`config.mk`:
```
export PLATFORM = asap7
export DESIGN_NAME = tempo_timer_flat
export DESIGN_NICKNAME = d
export VERILOG_FILES = /design/src/rtl/tempo_timer_if.sv /design/src/rtl/tempo_timer.sv /design/src/flat_wrapper.sv
export SDC_FILE = /design/constraint.sdc
export NUM_CORES = 1
export LEC_CHECK = 0
export BUFFER_PORTS_ARGS = -buffer_cell BUFx3_ASAP7_75t_R
export CELL_PAD_IN_SITES_DETAIL_PLACEMENT = 0
export CELL_PAD_IN_SITES_GLOBAL_PLACEMENT = 1
export CORE_MARGIN = 1.5
export CORE_UTILIZATION = 48
export CORNER = WC
export DETAILED_ROUTE_END_ITERATION = 12
export MAX_ROUTING_LAYER = M5
export PLACE_DENSITY_LB_ADDON = 0.1
export REMOVE_ABC_BUFFERS = 1
export SLEW_MARGIN = 20
export SYNTH_ARGS = -nofsm -noshare
export SYNTH_HDL_FRONTEND = slang
export SYNTH_SLANG_ARGS = --single-unit
```
`constraint.sdc`:
```
# times in ps, capacitances in fF
create_clock -name clk -period 590 [get_ports clk]
set_input_delay 147.5 -clock clk [delete_from_list [all_inputs] [get_ports clk]]
set_output_delay 147.5 -clock clk [all_outputs]
set_load 3 [all_outputs]
```
`src/rtl/tempo_timer_if.sv`:
```
// Control/status bundle for tempo_timer: per-channel load/mode/step/halt in, pulse/active/level out.
// Pure wiring; no latency and no backpressure.
interface tempo_timer_if #(
  parameter int CH = 2
);
  logic [CH-1:0]   load;
  logic [3*CH-1:0] speed;
  logic [CH-1:0]   oneshot;
  logic [CH-1:0]   step_up;
  logic [CH-1:0]   halt;
  logic [CH-1:0]   pulse;
  logic [CH-1:0]   active;
  logic [3*CH-1:0] level;

  modport master (
    output load, speed, oneshot, step_up, halt,
    input  pulse, active, level
  );

  modport slave (
    input  load, speed, oneshot, step_up, halt,
    output pulse, active, level
  );
endinterface

```
`src/rtl/tempo_timer.sv`:
```
// Multi-channel pacing timer: one-cycle pulse every PERIOD(level)+1 cycles, periodic or one-shot.
// Latency: first pulse P+1 edges after load, outputs registered; backpressure: none, halt freezes a channel.
module tempo_timer #(
  parameter int CLK_HZ  = 50_000_000,
  parameter int BASE_HZ = 1,
  parameter int LEVELS  = 6,
  parameter int CH      = 2,
  parameter int W       = 26
) (
  input logic         clk,
  input logic         reset,
  tempo_timer_if.slave tif
);

  typedef enum logic {ST_IDLE, ST_ACTIVE} state_e;

  localparam logic [2:0] MAX_LVL = 3'(LEVELS - 1);

  if (LEVELS < 1 || LEVELS > 8) begin : g_bad_levels
    $error("tempo_timer: LEVELS must be in 1..8");
  end
  if (longint'(CLK_HZ / BASE_HZ - 1) >= (longint'(1) << W)) begin : g_bad_width
    $error("tempo_timer: W too narrow for CLK_HZ/BASE_HZ-1");
  end
  if (CLK_HZ / (BASE_HZ << (LEVELS - 1)) - 1 < 0) begin : g_bad_period
    $error("tempo_timer: fastest level has a negative period");
  end

  // Reload values per level; entries beyond LEVELS are unreachable because level is clamped.
  logic [W-1:0] period_tab [8];
  for (genvar s = 0; s < 8; s++) begin : g_period
    if (s < LEVELS) begin : g_used
      assign period_tab[s] = W'(CLK_HZ / (BASE_HZ << s) - 1);
    end else begin : g_unused
      assign period_tab[s] = '0;
    end
  end

  function automatic logic [2:0] clamp_lvl(input logic [2:0] s);
    return ({1'b0, s} >= 4'(LEVELS)) ? MAX_LVL : s;
  endfunction

  function automatic logic [2:0] inc_lvl(input logic [2:0] l);
    return (l >= MAX_LVL) ? MAX_LVL : l + 3'd1;
  endfunction

  state_e               st_q [CH];
  state_e               st_d [CH];
  logic [CH-1:0][W-1:0] cnt_q, cnt_d;
  logic [CH-1:0][2:0]   lvl_q, lvl_d;
  logic [CH-1:0]        mode_q, mode_d;
  logic [CH-1:0]        pend_q, pend_d;
  logic [CH-1:0]        pulse_q, pulse_d;

  always_ff @(posedge clk) begin
    if (reset) begin
      for (int c = 0; c < CH; c++) begin
        st_q[c]  <= ST_IDLE;
        cnt_q[c] <= period_tab[0];
      end
      lvl_q   <= '0;
      mode_q  <= '0;
      pend_q  <= '0;
      pulse_q <= '0;
    end else begin
      st_q    <= st_d;
      cnt_q   <= cnt_d;
      lvl_q   <= lvl_d;
      mode_q  <= mode_d;
      pend_q  <= pend_d;
      pulse_q <= pulse_d;
    end
  end

  always_comb begin
    st_d    = st_q;
    cnt_d   = cnt_q;
    lvl_d   = lvl_q;
    mode_d  = mode_q;
    pend_d  = pend_q;
    pulse_d = '0;
    for (int c = 0; c < CH; c++) begin
      if (tif.load[c]) begin
        lvl_d[c]  = clamp_lvl(tif.speed[3*c +: 3]);
        cnt_d[c]  = period_tab[clamp_lvl(tif.speed[3*c +: 3])];
        mode_d[c] = tif.oneshot[c];
        st_d[c]   = ST_ACTIVE;
        pend_d[c] = 1'b0;
      end else if (st_q[c] == ST_ACTIVE && !tif.halt[c]) begin
        if (cnt_q[c] != '0) begin
          cnt_d[c]  = cnt_q[c] - W'(1);
          pend_d[c] = pend_q[c] | tif.step_up[c];
        end else begin
          pulse_d[c] = 1'b1;
          if (mode_q[c]) begin
            st_d[c] = ST_IDLE;
          end else begin
            // A step request arriving on the boundary itself counts toward the next one.
            lvl_d[c]  = pend_q[c] ? inc_lvl(lvl_q[c]) : lvl_q[c];
            cnt_d[c]  = period_tab[pend_q[c] ? inc_lvl(lvl_q[c]) : lvl_q[c]];
            pend_d[c] = tif.step_up[c];
          end
        end
      end
    end
  end

  assign tif.pulse = pulse_q;
  assign tif.level = lvl_q;
  for (genvar c = 0; c < CH; c++) begin : g_active
    assign tif.active[c] = (st_q[c] == ST_ACTIVE);
  end

endmodule
```
`src/flat_wrapper.sv`:
```
// flat-port wrapper written by rule: the top's interface ports become plain ports
module tempo_timer_flat 
#(
  parameter int CLK_HZ  = 50_000_000,
  parameter int BASE_HZ = 1,
  parameter int LEVELS  = 6,
  parameter int CH      = 2,
  parameter int W       = 26
)
  (clk, reset, tif_load, tif_speed, tif_oneshot, tif_step_up, tif_halt, tif_pulse, tif_active, tif_level);
  tempo_timer_if #(.CH(CH)) tif_i ();
  input logic clk;
  input logic reset;
  input wire logic [$bits(tif_i.load)-1:0] tif_load;
  input wire logic [$bits(tif_i.speed)-1:0] tif_speed;
  input wire logic [$bits(tif_i.oneshot)-1:0] tif_oneshot;
  input wire logic [$bits(tif_i.step_up)-1:0] tif_step_up;
  input wire logic [$bits(tif_i.halt)-1:0] tif_halt;
  output wire logic [$bits(tif_i.pulse)-1:0] tif_pulse;
  output wire logic [$bits(tif_i.active)-1:0] tif_active;
  output wire logic [$bits(tif_i.level)-1:0] tif_level;
  assign tif_i.load = tif_load;
  assign tif_i.speed = tif_speed;
  assign tif_i.oneshot = tif_oneshot;
  assign tif_i.step_up = tif_step_up;
  assign tif_i.halt = tif_halt;
  assign tif_pulse = tif_i.pulse;
  assign tif_active = tif_i.active;
  assign tif_level = tif_i.level;
  tempo_timer #(.CLK_HZ(CLK_HZ), .BASE_HZ(BASE_HZ), .LEVELS(LEVELS), .CH(CH), .W(W)) u_core (.clk(clk), .reset(reset), .tif(tif_i));
endmodule
```
==> results.yml, run 1 <==
outcome:
  status: "completed"
logic_synthesis:
  synth_area_per_cell_um2: 0.1196
  synth-simple-area-share_pct: 27.67
  ys_types: 37
  ys_ff_latch: 66
  synth_fa_ha_area_share_pct: 0.3386
  netlist.area_leader.share_pct: 24.83
  syn_area_um2: 77.51
  synth_comb_area_leader: "compound AO/OA/AOI/OAI gates"
  synth_compound_area_share_pct: 30.55
  synth_area_leaders: "DFFHQNx1, AO21x1, XNOR2x2"
  synthArstFlopShare_pct: 0
  syn_inst: 648
  ys_warn_count: 1
  yosys-top-cells-count: "AO21x1, DFFHQNx1, INVx1, AND3x1, BUFx2"
  synthFlopType: "DFFHQNx1"
  synth_most_common_cell: "AO21x1"
  ys_seq_area_share_pct: 24.83
  synth_xor_area_share_pct: 8.484
  yosys.area.top_type: "DFFHQNx1"
clock_tree:
  clock_latency_ps: 93
  post_cts_resized: 0
  tritoncts.num_buffers: 9
  path_clk_slew_ps: 32
  cts_root_buffer: "BUFx4"
  cts_buffer_depth: 2
  cts_setup_buffers: 0
  cts_hold_buffers: 0
  htree_num_levels: 3
  cts_tree: "built"
  clock-sinks: 66
power_and_ir_drop:
  switching_share_pct: 31.18
  power.internal_uw: 176.0
  vdd_drop_max_mv: 0.7978
  seqPwrFrac_pct: 47.5
  p_clk_share_pct: 25.4
  power_density_nw_per_um2: 3133
  comb_power_share_pct: 27.1
  switchingPower_uw: 80.17
  p_leak_nw: 946.5
worst_hold_path:
  worstHoldEndpoint: "u_core.pend_q[0]$_SDFFE_PP0P_"
  worstHoldPathType: "in2reg"
  worstHoldStart: "tif_step_up[0]"
  hold_path_depth: 2
timing:
  worstMarginPinSlew_ps: 157.1
  layout_min_cycle_time_ps: 540.6
  fin_crit_sh_pct: 91.63
  hold_viol_final: 0
  setup_viol: 0
  hold_ws_ps: 86.29
  max_freq_ghz: 1.850
  fin_tns_setup_ps: 0
  drv_slew: 0
  fin_skew_ps: 5.844
  setup_slack_ps: 49.38
  slew_headroom_pct: 50.92
  rsz0062_at_grt: "false"
place:
  place_ws_ps: 55.30
  dp.final_hpwl_um: 1457
  gp_congestion: 0.6691
  port_buffers: 25
routing:
  route.m4.wl_um: 209
  wl_um: 1963
  vias_per_cell: 8.520
  drt_iter0_markers: 211
  wl_m3_um: 830
  wire_per_inst_um: 2.580
  remaining_drc_errors: 0
  wl_m2_um: 881
  vias: 6484
  postRouteAntennaNets: 0
  first_pass_iters: 4
finish:
  syn_to_final_growth_pct: 5.888
  final_net_count: 683
  drive_gt1_share_pct: 34.38
  diodes: 0
  multi_input_area_um2: 51.96
  final.fill_count: 880
  seqCellArea_um2: 19.25
floorplanning:
  die_h_um: 15.71
  die_area_um2: 246.7
  die_w_um: 15.71
  core_area_um2: 157.6
  ios: 26
  start_util_pct: 49.18
  placementRows: 46
global_routing:
  grt_max_degree: 22
  grt_first_pass_wirelength_um: 2972
  grt_overflow: 0
  grt_pass1_vias: 5521
  groute.usage.overall_pct: 12.43
worst_setup_path:
  startpoint_type: "register"
  reg2reg_slack_ps: 49
  worst_setup_path_end_kind: "register"
  max_stage_delay_ps: 100
  required_ps: 677
  path_max_fanout: 21
  cp.arrival_ps: 628
  cp_cell_sequence: "AND3x1 -> AND5x2 -> AO21x1 -> NAND2x2 -> OA211x2 -> OR3x1"
  crit_type: "reg2reg"
  reg2reg_to: "u_core.cnt_q[29]$_SDFFE_PP1P_"
  rr_worst_depth: 6
  r2r-start: "u_core.cnt_q[27]$_SDFFE_PP1P_"
  cpMaxStageDelayCell: "AND3x1"
run:
  cap_violations: 0
==> final cells by class <==
| cell class | instances | share of cell area (%) |
|---|---|---|
| timing repair buffer | 57 | 5.543 |
| tap | 92 | 3.269 |
| sequential | 66 | 23.45 |
| clock buffer | 13 | 1.581 |
| inverter | 53 | 2.842 |
| multi-input combinational | 480 | 63.31 |
==> flip-flops by register name, indices dropped and copies added, names as in the netlist <==
register           flops
u_core.cnt_q          52
u_core.tif.pulse       2
u_core.tif.level       6
u_core.pend_q          2
u_core.tif.active      2
u_core.mode_q          2
==> how the worst max path moves through the flow <==
| stage | from | slack [ps] | depth (start not counted) | end |
|---|---|---|---|---|
| 2_1_floorplan | u_core.cnt_q[26]$_SDFFE_PP1P_ | 54 | 6 | u_core.cnt_q[29]$_SDFFE_PP1P_ |
| 3_3_place_gp | u_core.cnt_q[29]$_SDFFE_PP1P_ | 67 | 6 | u_core.cnt_q[29]$_SDFFE_PP1P_ |
| 3_5_place_dp | u_core.cnt_q[29]$_SDFFE_PP1P_ | 55 | 6 | u_core.cnt_q[29]$_SDFFE_PP1P_ |
| 4_1_cts | u_core.cnt_q[27]$_SDFFE_PP1P_ | 50 | 6 | u_core.cnt_q[29]$_SDFFE_PP1P_ |
| 5_1_grt | u_core.cnt_q[27]$_SDFFE_PP1P_ | 31 | 6 | u_core.cnt_q[29]$_SDFFE_PP1P_ |
| 6_report | u_core.cnt_q[27]$_SDFFE_PP1P_ | 49 | 6 | u_core.cnt_q[29]$_SDFFE_PP1P_ |
==> critical path: cells and delay by family (launching register included) <==
| family | cells | cell delay, ps |
|---|---|---|
| AO/OA/AOI/OAI | 2 | 143 |
| AND/OR/NAND/NOR | 4 | 290 |
| flip-flops | 1 | 100 |
==> routing by layer <==
layer  vias up  share of wire, %  global-route usage [%]
M1        2381                 -                       -
M6           0                 0                       -
M2        3587                45                   25.91
M7           -                 0                       -
M5           0               2.1                   2.281
M4          47                11                   2.331
M3         469                42                   16.24
==> cell usage in the layout (no fill, tap or decap), types with 3 or more instances in the layout <==
cell type  synthesis  routed
AO21x1            73      73
DFFHQNx1          66      66
INVx1             53      52
AND3x1            41      41
AND2x2            34      34
OA21x2            32      32
BUFx2             37      32
AND4x1            31      31
NAND2x1           31      31
XNOR2x2           30      30
BUFx3              8      27
NOR2x1            26      26
AOI21x1           25      25
OA211x2           24      24
AO221x1           21      21
OAI21x1           20      20
AND5x1            15      15
OR3x1             15      15
OR2x2             13      13
XOR2x2            11      11
BUFx4              0       9
AO32x1             5       5
AO22x1             5       5
AND4x2             4       4
AND5x2             3       3
OR4x1              3       3
==> logic make-up (layout without fill, tap and decap cells) <==
family | Yosys count | in the layout
AND/OR/NAND/NOR | 222 | 222
flip-flops | 66 | 66
XOR/XNOR | 41 | 41
adder cells (fa/ha/maj) | 2 | 2
buffers and inverters | 102 | 123
AO/OA/AOI/OAI | 215 | 215
==> power by group through the flow <==
stage | clock [mW] | sequential, mW | combinational [mW]
6_report | 0.0653 | 0.122 | 0.0697
5_1_grt | 0.0693 | 0.123 | 0.0725
4_1_cts | 0.0654 | 0.122 | 0.0690
3_5_place_dp | 0 | 0.126 | 0.0687
3_3_place_gp | 0 | 0.125 | 0.0688
2_1_floorplan | 0 | 0.126 | 0.0515
==> per-stage QoR <==
step	power, mW	utilization [%]	area (µm²)	cells
2_1_floorplan	0.1773	-	73.53	599
3_3_place_gp	0.1942	51.25	80.77	748
3_5_place_dp	0.1943	51.25	80.77	748
4_1_cts	0.2564	52.07	82.07	761
5_1_grt	0.2644	52.07	82.07	761
6_report	0.2571	52.07	82.07	761
No activity file was read; power rests on OpenSTA's default activity.
==> run 2: changes to the inputs <==
- CORE_ASPECT_RATIO: unset -> 1.5
- CORE_UTILIZATION: 48 -> 49
- clock period: 590 -> 615 ps (I/O delays scaled with it)
==> results.yml, run 2 (same netlist as run 1, synthesis figures left out) <==
worst_hold_path:
  worstHoldEndpoint: "u_core.pend_q[0]$_SDFFE_PP0P_"
  worstHoldPathType: "in2reg"
  worstHoldStart: "tif_step_up[0]"
  hold_path_depth: 2
worst_setup_path:
  r2r-start: "u_core.cnt_q[29]$_SDFFE_PP1P_"
  crit_type: "reg2reg"
  required_ps: 707
  startpoint_type: "register"
  path_max_fanout: 15
  cp.arrival_ps: 645
  cp_cell_sequence: "AND4x1 -> AND4x1 -> NAND2x1 -> AO22x1 -> OA211x2 -> OA21x2"
  max_stage_delay_ps: 106
  reg2reg_slack_ps: 62
  cp_top_family: "simple AND/OR/NAND/NOR gates"
  reg2reg_to: "u_core.cnt_q[36]$_SDFFE_PP0P_"
  worst_setup_path_end_kind: "register"
  cpMaxStageDelayCell: "DFFHQNx1"
  crit_top_cell: "AND4x1"
  cp_num_buf_inv: 0
  rr_worst_depth: 6
timing:
  rsz0062_at_grt: "false"
  setup_viol: 0
  setup_slack_ps: 61.96
  hold_ws_ps: 88.04
  worstMarginPinSlew_ps: 204.0
  drv_slew: 0
  fin_skew_ps: 9.616
  fin_crit_sh_pct: 89.93
  layout_min_cycle_time_ps: 553.0
  fin_tns_setup_ps: 0
  hold_viol_final: 0
  slew_headroom_pct: 36.25
  max_freq_ghz: 1.808
routing:
  wire_per_inst_um: 2.606
  vias_per_cell: 7.882
  vias: 6077
  route.m4.wl_um: 109
  wl_m3_um: 1154
  first_pass_iters: 3
  wl_um: 2009
  postRouteAntennaNets: 0
  remaining_drc_errors: 0
  drt_iter0_markers: 156
  wl_m2_um: 637
clock_tree:
  clock-sinks: 66
  htree_num_levels: 3
  cts_hold_buffers: 0
  cts_setup_buffers: 0
  post_cts_resized: 0
  cts_buffer_depth: 2
  clock_latency_ps: 96
  cts_tree: "built"
  tritoncts.num_buffers: 9
  path_clk_slew_ps: 38
  cts_root_buffer: "BUFx4"
floorplanning:
  core_area_um2: 154.3
  start_util_pct: 50.23
  ios: 26
  placementRows: 56
  die_w_um: 13.27
  die_area_um2: 244.2
  die_h_um: 18.40
finish:
  largest-register: "u_core.cnt_q"
  diodes: 0
  seqCellArea_um2: 19.25
  final_cell_mix: "AO21x1, DFFHQNx1, INVx1"
  design_area_um2: 81.90
  final_net_count: 670
  multi_input_area_um2: 51.96
  drive_gt1_share_pct: 33.38
  syn_to_final_growth_pct: 5.663
  final_cells: 771
  fin_util_pct: 53.07
  largest_reg_flops: 52
  layout_commonest_cell: "AO21x1"
  final.fill_count: 863
place:
  port_buffers: 25
  gp_congestion: 0.6132
  placed_cell_area_um2: 80.39
  place_ws_ps: 79.07
  dp.final_hpwl_um: 1537
  dp.cells: 755
global_routing:
  grt_first_pass_wirelength_um: 2990
  grt_overflow: 0
  grt_pass1_vias: 5593
  grt_max_degree: 33
  groute.usage.overall_pct: 12.65
power_and_ir_drop:
  vdd_drop_max_mv: 1.711
  power_density_nw_per_um2: 3051
  p_leak_nw: 929.0
  p_total_uw: 249.9
outcome:
  status: "completed"
run:
  cap_violations: 0
[run 2: cell count changes in the layout (fill, tap and decap cells not counted), sizes merged]
cell  previous run  this run
BUF             70        54
INV             53        59
[run 2: where the power goes]
| part | internal [mW] | switching (mW) |
|---|---|---|
| logic | 0.0326 | 0.0317 |
| registers | 0.108 | 0.0101 |
| clock network | 0.0258 | 0.0409 |
| total | 0.166 | 0.0828 |
[run 2: cell type report]
type                    instances  share of cell area [%]
inverters                      53                   2.848
repair buffers                 44                   4.380
well taps                     112                   3.988
multi-input cells             480                   63.45
flip-flops and latches         66                   23.50
clock buffers                  10                   1.211
clock inverters                 6                  0.6231
[run 2: worst reg2reg max path, stage delays in order (launching register included)]
cell and delay, ps:
DFFHQNx1 106, AND4x1 102, AND4x1 101, NAND2x1 91, AO22x1 66, OA211x2 48
OA21x2 37
[run 2: how the worst max path moves through the flow]
stage	from	end	cells past startpoint
3_3_place_gp	u_core.cnt_q[29]$_SDFFE_PP1P_	u_core.cnt_q[42]$_SDFFE_PP0P_	6
2_1_floorplan	u_core.cnt_q[26]$_SDFFE_PP1P_	u_core.cnt_q[29]$_SDFFE_PP1P_	6
3_5_place_dp	u_core.cnt_q[31]$_SDFFE_PP1P_	u_core.cnt_q[36]$_SDFFE_PP0P_	6
4_1_cts	u_core.cnt_q[29]$_SDFFE_PP1P_	u_core.cnt_q[36]$_SDFFE_PP0P_	6
6_report	u_core.cnt_q[29]$_SDFFE_PP1P_	u_core.cnt_q[36]$_SDFFE_PP0P_	6
5_1_grt	u_core.cnt_q[29]$_SDFFE_PP1P_	u_core.cnt_q[36]$_SDFFE_PP0P_	6
[run 2: routing by layer]
layer  vias up  track usage [%]  share of wire [%]
M1        2358                -                  -
M2        3374            16.80                 32
M3         288            23.39                 57
M4          57            2.137                5.4
M5           0            4.121                5.3
M6           0                -                  0
M7           -                -                  0
